--- src/rtl/uart_rx_pkg.sv ---
// Shared UART constants and receiver state encoding.
package uart_rx_pkg;

  localparam int       BYTE_DATA_W      = 8;
  localparam int       UART_DIV_RATE    = 433;   // bit period - 1 at 50 MHz / 115200 baud
  localparam int       UART_DIV_CNT_W   = 9;
  localparam logic     UART_START_BIT   = 1'b0;
  localparam logic     UART_STOP_BIT    = 1'b1;
  localparam int       UART_BIT_CNT_MSB = 2;     // counts the 8 data bits

  typedef enum logic [1:0] {
    UART_RX_STATE_IDLE  = 2'd0,
    UART_RX_STATE_START = 2'd1,
    UART_RX_STATE_DATA  = 2'd2,
    UART_RX_STATE_STOP  = 2'd3
  } uart_rx_state_e;

endpackage

--- src/rtl/uart_rx_if.sv ---
// Receiver-to-register-block bus: status, completion strobe and received byte.
interface uart_rx_if;
  import uart_rx_pkg::*;

  logic                   rx_busy;
  logic                   rx_end;
  logic [BYTE_DATA_W-1:0] rx_data;
  logic                   rx_frame_err;

  modport master (output rx_busy, output rx_end, output rx_data, output rx_frame_err);
  modport slave  (input  rx_busy, input  rx_end, input  rx_data, input  rx_frame_err);

endinterface

--- src/rtl/uart_sync.sv ---
// Two-flop synchroniser for an asynchronous pad input; resets to 1 (idle line).
module uart_sync (
  input  logic clk,
  input  logic reset_,
  input  logic d,
  output logic q
);

  logic meta;

  // Two-stage capture of the asynchronous input.
  always_ff @(posedge clk or negedge reset_) begin
    if (!reset_) begin
      meta <= 1'b1;
      q    <= 1'b1;
    end else begin
      // NOTE: non-blocking so both stages update from pre-edge values and form a real 2-deep pipeline.
      meta <= d;
      q    <= meta;
    end
  end

endmodule

--- src/rtl/uart_rx.sv ---
// UART 8N1 receiver: mid-bit sampling via a baud divider, LSB-first deserialiser.
module uart_rx
  import uart_rx_pkg::*;
#(
  parameter int DIV_RATE  = UART_DIV_RATE,
  parameter int DIV_CNT_W = UART_DIV_CNT_W
) (
  input  logic     clk,
  input  logic     reset_,
  input  logic     rx,
  uart_rx_if.master bus
);

  localparam logic [DIV_CNT_W-1:0]        DIV_FULL = DIV_CNT_W'(DIV_RATE);
  localparam logic [DIV_CNT_W-1:0]        DIV_HALF = DIV_CNT_W'(DIV_RATE / 2);
  localparam logic [UART_BIT_CNT_MSB:0]   BIT_LAST = '1;

  logic                     rx_s;
  uart_rx_state_e           state_q, state_d;
  logic [DIV_CNT_W-1:0]     div_q,   div_d;
  logic [UART_BIT_CNT_MSB:0] bit_q,  bit_d;
  logic [BYTE_DATA_W-1:0]   shreg_q, shreg_d;
  logic                     end_q,   end_d;
  logic [BYTE_DATA_W-1:0]   data_q,  data_d;
  logic                     err_q,   err_d;

  uart_sync u_sync (
    .clk    (clk),
    .reset_ (reset_),
    .d      (rx),
    .q      (rx_s)
  );

  // State, divider, bit counter, shift register and output registers.
  always_ff @(posedge clk or negedge reset_) begin
    if (!reset_) begin
      state_q <= UART_RX_STATE_IDLE;
      div_q   <= DIV_FULL;
      bit_q   <= '0;
      shreg_q <= '0;
      end_q   <= 1'b0;
      data_q  <= '0;
      err_q   <= 1'b0;
    end else begin
      state_q <= state_d;
      div_q   <= div_d;
      bit_q   <= bit_d;
      shreg_q <= shreg_d;
      end_q   <= end_d;
      data_q  <= data_d;
      err_q   <= err_d;
    end
  end

  // Next-state logic: start detection, divider countdown and per-bit sampling.
  always_comb begin
    // NOTE: every output gets a default first so no path leaves a variable unassigned (no latches).
    state_d = state_q;
    div_d   = div_q;
    bit_d   = bit_q;
    shreg_d = shreg_q;
    end_d   = 1'b0;
    data_d  = data_q;
    err_d   = err_q;

    if (state_q == UART_RX_STATE_IDLE) begin
      // Half-period load puts every later sample in the middle of its bit.
      if (rx_s == UART_START_BIT) begin
        state_d = UART_RX_STATE_START;
        div_d   = DIV_HALF;
      end
    end else if (div_q != '0) begin
      div_d = div_q - 1'b1;
    end else begin
      div_d = DIV_FULL;
      unique case (state_q)
        UART_RX_STATE_START: begin
          if (rx_s == UART_START_BIT) begin
            state_d = UART_RX_STATE_DATA;
            bit_d   = '0;
          end else begin
            // Start bit gone by mid-bit: line glitch, drop it silently.
            state_d = UART_RX_STATE_IDLE;
          end
        end
        UART_RX_STATE_DATA: begin
          shreg_d = {rx_s, shreg_q[BYTE_DATA_W-1:1]};
          if (bit_q == BIT_LAST) begin
            state_d = UART_RX_STATE_STOP;
            bit_d   = '0;
          end else begin
            bit_d   = bit_q + 1'b1;
          end
        end
        UART_RX_STATE_STOP: begin
          // Byte is handed over even when the stop bit is bad.
          end_d   = 1'b1;
          data_d  = shreg_q;
          err_d   = (rx_s != UART_STOP_BIT);
          state_d = UART_RX_STATE_IDLE;
          bit_d   = '0;
        end
        default: ;
      endcase
    end
  end

  assign bus.rx_busy      = (state_q != UART_RX_STATE_IDLE);
  assign bus.rx_end       = end_q;
  assign bus.rx_data      = data_q;
  assign bus.rx_frame_err = err_q;

endmodule

--- src/flat_wrapper.sv ---
// flat-port wrapper written by rule: the top's interface ports become plain ports
module uart_rx_flat import uart_rx_pkg::*;
#(
  parameter int DIV_RATE  = UART_DIV_RATE,
  parameter int DIV_CNT_W = UART_DIV_CNT_W
)
  (clk, reset_, rx, bus_rx_busy, bus_rx_end, bus_rx_data, bus_rx_frame_err);
  uart_rx_if bus_i ();
  input  logic clk;
  input  logic reset_;
  input  logic rx;
  output wire logic [$bits(bus_i.rx_busy)-1:0] bus_rx_busy;
  output wire logic [$bits(bus_i.rx_end)-1:0] bus_rx_end;
  output wire logic [$bits(bus_i.rx_data)-1:0] bus_rx_data;
  output wire logic [$bits(bus_i.rx_frame_err)-1:0] bus_rx_frame_err;
  assign bus_rx_busy = bus_i.rx_busy;
  assign bus_rx_end = bus_i.rx_end;
  assign bus_rx_data = bus_i.rx_data;
  assign bus_rx_frame_err = bus_i.rx_frame_err;
  uart_rx #(.DIV_RATE(DIV_RATE), .DIV_CNT_W(DIV_CNT_W)) u_core (.clk(clk), .reset_(reset_), .rx(rx), .bus(bus_i));
endmodule
--- config.mk ---
export PLATFORM = asap7
export DESIGN_NAME = uart_rx_flat
export DESIGN_NICKNAME = d
export VERILOG_FILES = /design/src/rtl/uart_rx_pkg.sv /design/src/rtl/uart_rx_if.sv /design/src/rtl/uart_sync.sv /design/src/rtl/uart_rx.sv /design/src/flat_wrapper.sv
export SDC_FILE = /design/constraint.sdc
export NUM_CORES = 1
export LEC_CHECK = 0
export BUFFER_PORTS_ARGS = -buffer_cell BUFx2_ASAP7_75t_R
export CORE_MARGIN = 1
export CORE_UTILIZATION = 50
export CORNER = BC
export DETAILED_ROUTE_END_ITERATION = 10
export PLACE_DENSITY = 0.78
export SETUP_SLACK_MARGIN = 30.0
export SLEW_MARGIN = 20
export SYNTH_ARGS = -nofsm -noshare
export SYNTH_HDL_FRONTEND = slang
export SYNTH_HIERARCHICAL = 1
export SYNTH_MINIMUM_KEEP_SIZE = 0
export SYNTH_SLANG_ARGS = --single-unit
--- constraint.sdc ---
# times in ps, capacitances in fF
create_clock -name clk -period 320 [get_ports clk]
set_input_delay 16 -clock clk [delete_from_list [all_inputs] [get_ports clk]]
set_output_delay 16 -clock clk [all_outputs]
set_load 1 [all_outputs]
==> run_results.csv, run 1 <==
group,metric,value,unit
route,firstDrtPassIters,2,
clocking,insertion_delay,39,ps
power_and_ir_drop,powerDensity,6704,nW/um^2
setup_path,path_delay_family,"simple AND/OR/NAND/NOR gates",
floorplanning,placementRows,26,
timing,fin_crit_sh,69.76,%
synth,ys.flop_type,"DFFASRHQNx1",
setup_path,crit_required,347,ps
synth,ys_top_cells_by_area,"DFFASRHQNx1 51%, OA21x2 8.9%, NAND2x1 6.6%, INVx1 4.5%, AO21x1 3.5%",
setup_path,path_class,"register to register",
placed_design,gp_congestion,0.5069,
synth,yosys.area.top_type_share,50.92,%
clocking,cts_max_level,2,
global_routing,grt_max_degree,35,
timing,finalSetupViolCount,0,
setup_path,startpoint_type,"register",
synth,yosysWarningCount,34,
route,post-route-drc-count,0,
layout,nets,218,
synth,synth_common_cells,"34 x DFFASRHQNx1, 26 x INVx1, 22 x OA21x2, 19 x NAND2x1, 10 x AO21x1",
clocking,ctsHoldBuffers,4,
timing,hold_viol,0,
clocking,cts.clk_slew.worst_paths,25,ps
floorplanning,die_w,9.114,um
setup_path,cp_slowest_cell,"AND5x1",
power_and_ir_drop,peakVddDrop,1920,uV
layout,diodes,0,
floorplanning,dieArea,83.07,sq um
layout,syn2layout_area_growth,14.00,%
synth,syn-cell-area,25.31,sq um
setup_path,slowest_delay,77,ps
route,routedWlPerCell,1.325,um
setup_path,path_depth,3,
clocking,cts_resized,0,
route,drtIter0Drc,40,
floorplanning,initial_utilization,50.97,%
clocking,cts_buffers,5,
global_routing,overflow,0,
run_status,status,"complete, no violations",
timing,fmaxAchievable,4479,MHz
timing,fin_tns_setup,0,ps
route,avgViaCountPerCell,5.746,
synth,ys_types,31,
floorplanning,io_pins,14,
timing,slew_headroom,61.91,%
synth,synth_area_per_cell,0.1507,sq um
timing,skew,3.484,ps
synth,synthArstFlopShare,100.0,%
placed_design,port_buffers,13,
floorplanning,fp.dieH,9.114,um
synth,yosysMostFrequentCell,"DFFASRHQNx1",
power_and_ir_drop,p_total,0.0001934,W
route,wl,355,um
job,cap_violations,0,
route,vias,1540,
route,ant_nets,0,
timing,tightestPinTransition,121.9,ps
setup_path,arrival,250,ps
synth,ys_seq_area_share,50.92,%
clocking,cts_buffer_depth,2,
clocking,numClockSinks,34,
synth,syn_inst,168,
timing,slew_viol_final,0,
timing,rsz0062_at_grt,"no",
power_and_ir_drop,leakage,15.04,nW
global_routing,grt_pass1_wl,620,um
setup_path,path_buf_inv,0,
setup_path,path_cells,"AND3x1, AND5x1, OA21x2",
setup_path,cp_max_fo,18,
clocking,cts_setup_buffers,0,
global_routing,grt_pass1_vias,1418,
layout,layout-drive-gt1-share,28.70,%
layout,multiInputGateArea,9.769,sq um
floorplanning,core-area,49.66,sq um
layout,nFillCells,258,
setup_path,r2r_cells,3,
layout,ff_latch_area,12.89,sq um
timing,min_period,223.2,ps
synth,synth_top_area_cell,"DFFASRHQNx1",
placed_design,dp_hpwl,247,um
min_path,hold_path_class,"input port to async pin",
clocking,cts_tree,"done",
global_routing,grt_usage,6.055,%
setup_path,crit_path_end_kind,"register",
synth,synth-seq-cells,34,
clocking,cts-root-buf,"BUFx2",
[cells in the final DEF (no fill, tap or decap), types with 3 or more instances in the layout]
cell type / Yosys / layout
OA21x2: 22 / 22
OR3x1: 4 / 4
TIEHIx1: 2 / 34
AND4x1: 4 / 4
AO21x1: 10 / 10
BUFx2: 2 / 22
AOI21x1: 4 / 4
INVx3: 2 / 4
AO21x2: 4 / 4
INVx1: 26 / 26
AND3x1: 5 / 5
NAND2x1: 19 / 19
NOR2x1: 3 / 3
DFFASRHQNx1: 34 / 34
[worst reg2reg max path, stage by stage (launching register included)]
cell and delay (ps):
DFFASRHQNx1 61, AND3x1 41, AND5x1 78, OA21x2 32
[report_power, final]
group / switching, W / internal (W)
logic: 0.00000827 / 0.00000168
registers: 0.000000384 / 0.0000955
clock network: 0.0000602 / 0.0000274
[sequential cells by signal, summed over array words and instances (netlist names)]
register and cells:
u_core/u_sync/q 1, u_core/u_sync/meta 1, u_core/div_q 9, u_core/shreg_q 8, u_core/bus.rx_frame_err 1, u_core/bus.rx_end 1
u_core/bus.rx_data 8, u_core/bit_q 3, u_core/state_q 2
[routing by layer]
layer  wire (um)  up-vias  global-route usage (%)
M7             0        -                       0
M4            29       11                   2.467
M1             -      611                       -
M2           137      857                   13.06
M6             0        0                       0
M5            10        0                   2.148
M3           179       61                   11.98
[cell type report]
type | instances | area share (%)
tap | 52 | 5.255
tie | 34 | 5.154
clock buffer | 5 | 1.263
inverter | 29 | 4.649
timing repair buffer | 17 | 4.295
sequential | 34 | 44.67
clock inverter | 3 | 0.8590
multi-input combinational | 94 | 33.86
[per-stage QoR]
step,utilization (%),setup WS [ps],instance area [sq um],hold WS (ps),instances
5_1_grt,58.10,88.74,28.85,6.703,268
4_1_cts,58.10,96.64,28.85,6.896,268
2_1_floorplan,-,131.3,26.71,-9.792,200
3_5_place_dp,56.28,99.83,27.95,17.10,256
3_3_place_gp,56.28,102.4,27.95,17.08,256
6_report,58.10,96.76,28.85,3.734,268
[path summary, 6_finish.rpt]
path                                    start                     to  slack, ps
min                                    reset_        u_core/div_q[1]          4
max                           u_core/div_q[0]  u_core/bus.rx_data[3]         97
max in group asynchronous              reset_        u_core/div_q[8]        261
max reg2reg                   u_core/div_q[0]  u_core/bus.rx_data[3]         97
min in group clk                           rx     u_core/u_sync/meta         10
min reg2reg                u_core/u_sync/meta        u_core/u_sync/q         36
[logic make-up (layout without fill, tap and decap cells)]
| kind of cell | count (synthesis) | after routing | share of synthesized area (%) |
|---|---|---|---|
| compound gates | 46 | 46 | 18.89 |
| simple gates | 48 | 48 | 19.70 |
| flops | 34 | 34 | 50.92 |
| other cells | 2 | 34 | 0.3456 |
| buf+inv | 38 | 54 | 10.14 |
Note: power is estimated with default switching activity, not from simulation.
==> run 2: changes to the inputs <==
- PLACE_DENSITY: 0.78 -> 0.81
- clock period: 320 -> 180 ps (I/O delays scaled with it)
==> run_results.csv, run 2 (synthesis gave the netlist of run 1 again) <==
group,metric,value,unit
run_status,status,"complete, no violations",
route,vias,1759,
setup_path,cp_max_fo,5,
setup_path,r2r_start,"u_core/div_q[5]",
global_routing,use_m2,14.06,%
setup_path,crit_required,205,ps
timing,slew_headroom,82.37,%
timing,hold_viol,0,
setup_path,rr_endpoint,"u_core/bit_q[2]",
min_path,hold_path_class,"input port to register",
timing,fin_crit_sh,93.12,%
layout,nets,256,
clocking,cts_tree,"done",
clocking,cts_buffer_depth,2,
layout,layout_common_cells,"34 x DFFASRHQNx1, 34 x TIEHIx1, 29 x BUFx3, 26 x INVx1, 23 x BUFx2",
setup_path,cp_slowest_cell,"DFFASRHQNx1",
min_path,min_path_cells,4,
timing,whs,3.270,ps
placed_design,gp_congestion,0.5029,
layout,final_cell_area,33.39,sq um
floorplanning,initial_utilization,50.97,%
setup_path,arrival,192,ps
min_path,hp-start,"rx",
global_routing,grt_max_degree,21,
floorplanning,io_pins,14,
timing,tightestPinTransition,56.43,ps
setup_path,path_class,"register to register",
layout,layout-drive-gt1-share,41.73,%
route,routedWlPerCell,1.493,um
global_routing,grtUsagem3,16.15,%
floorplanning,core-area,49.66,sq um
clocking,cts.clk_slew.worst_paths,24,ps
global_routing,busiest_layer,"M3",
setup_path,r2r_cells,4,
global_routing,grt_pass1_wl,721,um
layout,syn2layout_area_growth,31.91,%
global_routing,global_route.usage.m4,2.415,%
timing,min_period,167.6,ps
floorplanning,dieArea,83.07,sq um
setup_path,path_cells,"AND5x2, AND5x2, AND4x1, AO21x2",
timing,skew,4.442,ps
layout,diodes,0,
floorplanning,die_w,9.114,um
route,wl_m2,154,um
route,firstDrtPassIters,2,
timing,finalSetupViolCount,0,
layout,ff_latch_area,12.89,sq um
route,ant_nets,0,
timing,slew_viol_final,0,
job,cap_violations,0,
global_routing,grt_pass1_vias,1655,
placed_design,postPlaceCellArea,29.34,sq um
route,wl,457,um
layout,largest_reg_flops,9,
layout,largest_register,"u_core/div_q",
global_routing,overflow,0,
clocking,cts-root-buf,"BUFx2",
min_path,min_to,"u_core/u_sync/meta",
route,drtIter0Drc,34,
route,dr_wl_m3,253,um
clocking,cts_buffers,5,
route,post-route-drc-count,0,
timing,rsz0062_at_grt,"yes",
setup_path,crit_path_end_kind,"register",
route,m4_length,37,um
setup_path,slowest_delay,48,ps
global_routing,grt_usage,7.237,%
setup_path,crit_top_cell,"AND5x2",
layout,final_util,67.23,%
layout,final_cell_count_no_fill,306,
timing,fmaxAchievable,5966,MHz
power_and_ir_drop,peakVddDrop,3788,uV
layout,multiInputGateArea,10.44,sq um
route,avgViaCountPerCell,5.748,
clocking,insertion_delay,39,ps
placed_design,port_buffers,13,
layout,nFillCells,250,
placed_design,place_inst,271,
timing,fin_tns_setup,0,ps
floorplanning,fp.dieH,9.114,um
setup_path,regToRegSetupSlack,12,ps
placed_design,dp_hpwl,297.3,um
setup_path,startpoint_type,"register",
clocking,numClockSinks,34,
clocking,cts_max_level,2,
floorplanning,placementRows,26,
power_and_ir_drop,powerDensity,10780,nW/um^2
power_and_ir_drop,leakage,21.34,nW
## run 2: cell count changes in the layout (fill, tap and decap cells not counted), moves of 2 or more
cell,delta
BUFx6f,+7
BUFx3,+29
AND3x4,+2
AND3x1,-2
## run 2: worst max path at each step
stage                          from                     to  slack, ps  cells past startpoint
floorplan           u_core/div_q[4]        u_core/bit_q[2]         -6                      5
global placement    u_core/div_q[5]      u_core/shreg_q[4]         11                      4
detailed placement  u_core/div_q[5]      u_core/shreg_q[3]          9                      4
CTS                 u_core/div_q[6]  u_core/bus.rx_data[7]         14                      4
global route        u_core/div_q[5]        u_core/bit_q[2]         10                      4
finish              u_core/div_q[5]        u_core/bit_q[2]         12                      4
## run 2: per-layer routing
layer  up-vias  share of wire [%]
M4          11                8.1
M7           -                  0
M5           0                2.4
M3          90                 55
M2         972                 34
M6           0                  0
M1         686                  -
## run 2: repair_timing
item,in CTS,in global routing
pin swaps,14,8
setup buffers,15,4
hold buffers,6,0
endpoints found under the setup margin,33,30
gates cloned,2,0
gates resized for setup,15,7
hold endpoints to repair,15,0
## run 2: layout make-up
type	instances	share of cell area (%)
inverter	29	4.148
sequential	34	38.60
tap	52	4.541
timing repair buffer	55	14.93
tie	34	4.454
clock inverter	2	0.4367
clock buffer	6	1.616
multi-input combinational	94	31.27
## run 2: per-stage QoR
stage	worst slack, ps	total power, W
after floorplan	-6.303	0.0001859
after global placement	10.72	0.0001924
after detailed placement	9.072	0.0001925
after CTS	14.03	0.0003591
after global routing	10.42	0.0003697
final	12.38	0.0003600
## run 2: where the power goes
group          switching (W)  internal (W)   total, W  leakage (nW)
logic              0.0000155    0.00000429  0.0000198          17.3
clock network       0.000101     0.0000685   0.000170         0.468
registers        0.000000696      0.000170   0.000170          3.57
total               0.000117      0.000243   0.000360          21.3
## run 2: critical path: cells and delay by family, from the launching register on
kind / cells / cell delay, ps
AND/OR/NAND/NOR: 3 / 92
flip-flops: 1 / 48
AO/OA/AOI/OAI: 1 / 12
==> run 3: changes to the inputs <==
- CORE_MARGIN: 1 -> 2
==> run_results.csv, run 3 (synthesis gave the netlist of run 1 again) <==
group,metric,value,unit
global_routing,grt_max_degree,35,
setup_path,path_cells,"AND3x4, AND5x2, BUFx6f, NAND2x1, OA21x2",
setup_path,regToRegSetupSlack,13,ps
clocking,numClockSinks,34,
global_routing,grt_pass1_vias,1631,
timing,rsz0062_at_grt,"yes",
placed_design,port_buffers,13,
global_routing,grt_pass1_wl,764,um
setup_path,crit_required,205,ps
power_and_ir_drop,leakage,22.83,nW
route,avgViaCountPerCell,5.964,
route,ant_nets,0,
clocking,cts_buffer_depth,2,
clocking,cts_buffers,5,
route,routedWlPerCell,1.564,um
setup_path,slowest_delay,48,ps
clocking,cts-root-buf,"BUFx2",
layout,final_cell_area,34.16,sq um
layout,syn2layout_area_growth,34.96,%
timing,slew_headroom,61.87,%
route,post-route-drc-count,0,
floorplanning,die_w,11.11,um
route,firstDrtPassIters,3,
layout,nets,259,
placed_design,dp_slack,9.755,ps
global_routing,overflow,0,
placed_design,gp_congestion,0.5198,
timing,skew,3.128,ps
floorplanning,initial_utilization,53.42,%
power_and_ir_drop,powerDensity,11500,nW/um^2
global_routing,grt_usage,4.770,%
setup_path,cp_slowest_cell,"DFFASRHQNx1",
clocking,cts_max_level,2,
floorplanning,fp.dieH,11.11,um
clocking,cts.clk_slew.worst_paths,25,ps
timing,fin_ws,12.93,ps
power_and_ir_drop,peakVddDrop,4085,uV
floorplanning,core-area,47.39,sq um
timing,min_period,167.1,ps
setup_path,startpoint_type,"register",
timing,hold_viol,0,
power_and_ir_drop,p_total,0.0003927,W
route,vias,1831,
layout,diodes,0,
floorplanning,placementRows,25,
setup_path,path_buf_inv,1,
route,drtIter0Drc,50,
job,cap_violations,0,
timing,slew_viol_final,0,
placed_design,postPlaceCellArea,29.07,sq um
clocking,insertion_delay,38,ps
clocking,cts_tree,"done",
layout,layout-drive-gt1-share,43.58,%
layout,largest_reg_flops,9,
setup_path,cp_max_fo,8,
setup_path,path_class,"register to register",
layout,layout_common_cells,"34 x DFFASRHQNx1, 34 x TIEHIx1, 30 x BUFx3, 25 x INVx1",
timing,finalSetupViolCount,0,
layout,largest_register,"u_core/div_q",
timing,tightestPinTransition,122.0,ps
route,wl,480,um
min_path,hold_path_class,"input port to register",
setup_path,arrival,192,ps
placed_design,dp_hpwl,289.2,um
floorplanning,io_pins,14,
run_status,status,"complete, no violations",
floorplanning,dieArea,123.5,sq um
setup_path,path_delay_family,"simple AND/OR/NAND/NOR gates",
timing,fin_crit_sh,92.82,%
timing,fmaxAchievable,5986,MHz
setup_path,crit_path_end_kind,"register",
run 3: routing by layer:
layer | track usage [%] | share of wire (%) | wire [um]
M2 | 9.881 | 37 | 178
M3 | 10.06 | 54 | 258
M4 | 1.459 | 6.7 | 32
M5 | 1.666 | 2.1 | 10
M6 | 0 | 0 | 0
M7 | 0 | 0 | 0
run 3: layout make-up:
| type | instances | area, sq um |
|---|---|---|
| Clock buffer | 7 | 0.7727 |
| Clock inverter | 1 | 0.08748 |
| Fill cell | 224 | 13.22 |
| Inverter | 29 | 1.400 |
| Multi-Input combinational cell | 94 | 10.60 |
| Sequential cell | 34 | 12.89 |
| Tap cell | 50 | 1.458 |
| Tie cell | 34 | 1.487 |
| Timing Repair Buffer | 58 | 5.468 |
run 3: where the power goes:
part	total (W)	internal (W)	switching, W
logic	0.0000186	0.00000336	0.0000152
registers	0.000170	0.000170	0.000000676
clock network	0.000204	0.000103	0.000100
total	0.000393	0.000276	0.000116
run 3: worst paths after layout:
kind	from	endpoint	cells after the start
setup / recovery	u_core/div_q[2]	u_core/shreg_q[1]	5
hold / removal	rx	u_core/u_sync/meta	4
setup reg to reg	u_core/div_q[2]	u_core/shreg_q[1]	5
hold reg to reg	u_core/u_sync/meta	u_core/u_sync/q	1
max in group asynchronous	reset_	u_core/div_q[8]	3
min in group asynchronous	reset_	u_core/shreg_q[6]	3
run 3: repair_timing:
action | in CTS | in global routing
resized for setup | 15 | 16
pin swaps | 13 | 11
setup endpoints to repair | 33 | 31
cloned | 2 | 2
endpoints found under the hold margin | 28 | 1
setup buffers | 17 | 7
hold buffers | 4 | 1
run 3: metrics by stage:
stage	hold slack [ps]	TNS (ps)	utilization [%]	cells
2_1_floorplan	-16.79	-87.57	-	200
3_3_place_gp	10.14	0	61.35	266
3_5_place_dp	10.23	0	61.35	266
4_1_cts	0.8452	0	69.17	297
5_1_grt	0.9831	0	72.09	307
6_report	3.295	0	72.09	307
run 3: worst reg2reg max path: cells and delay by family (launching register included):
family	cells	stage delay (ps)
AO/OA/AOI/OAI	1	17
AND/OR/NAND/NOR	3	68
flip-flops	1	48
buffers and inverters	1	21
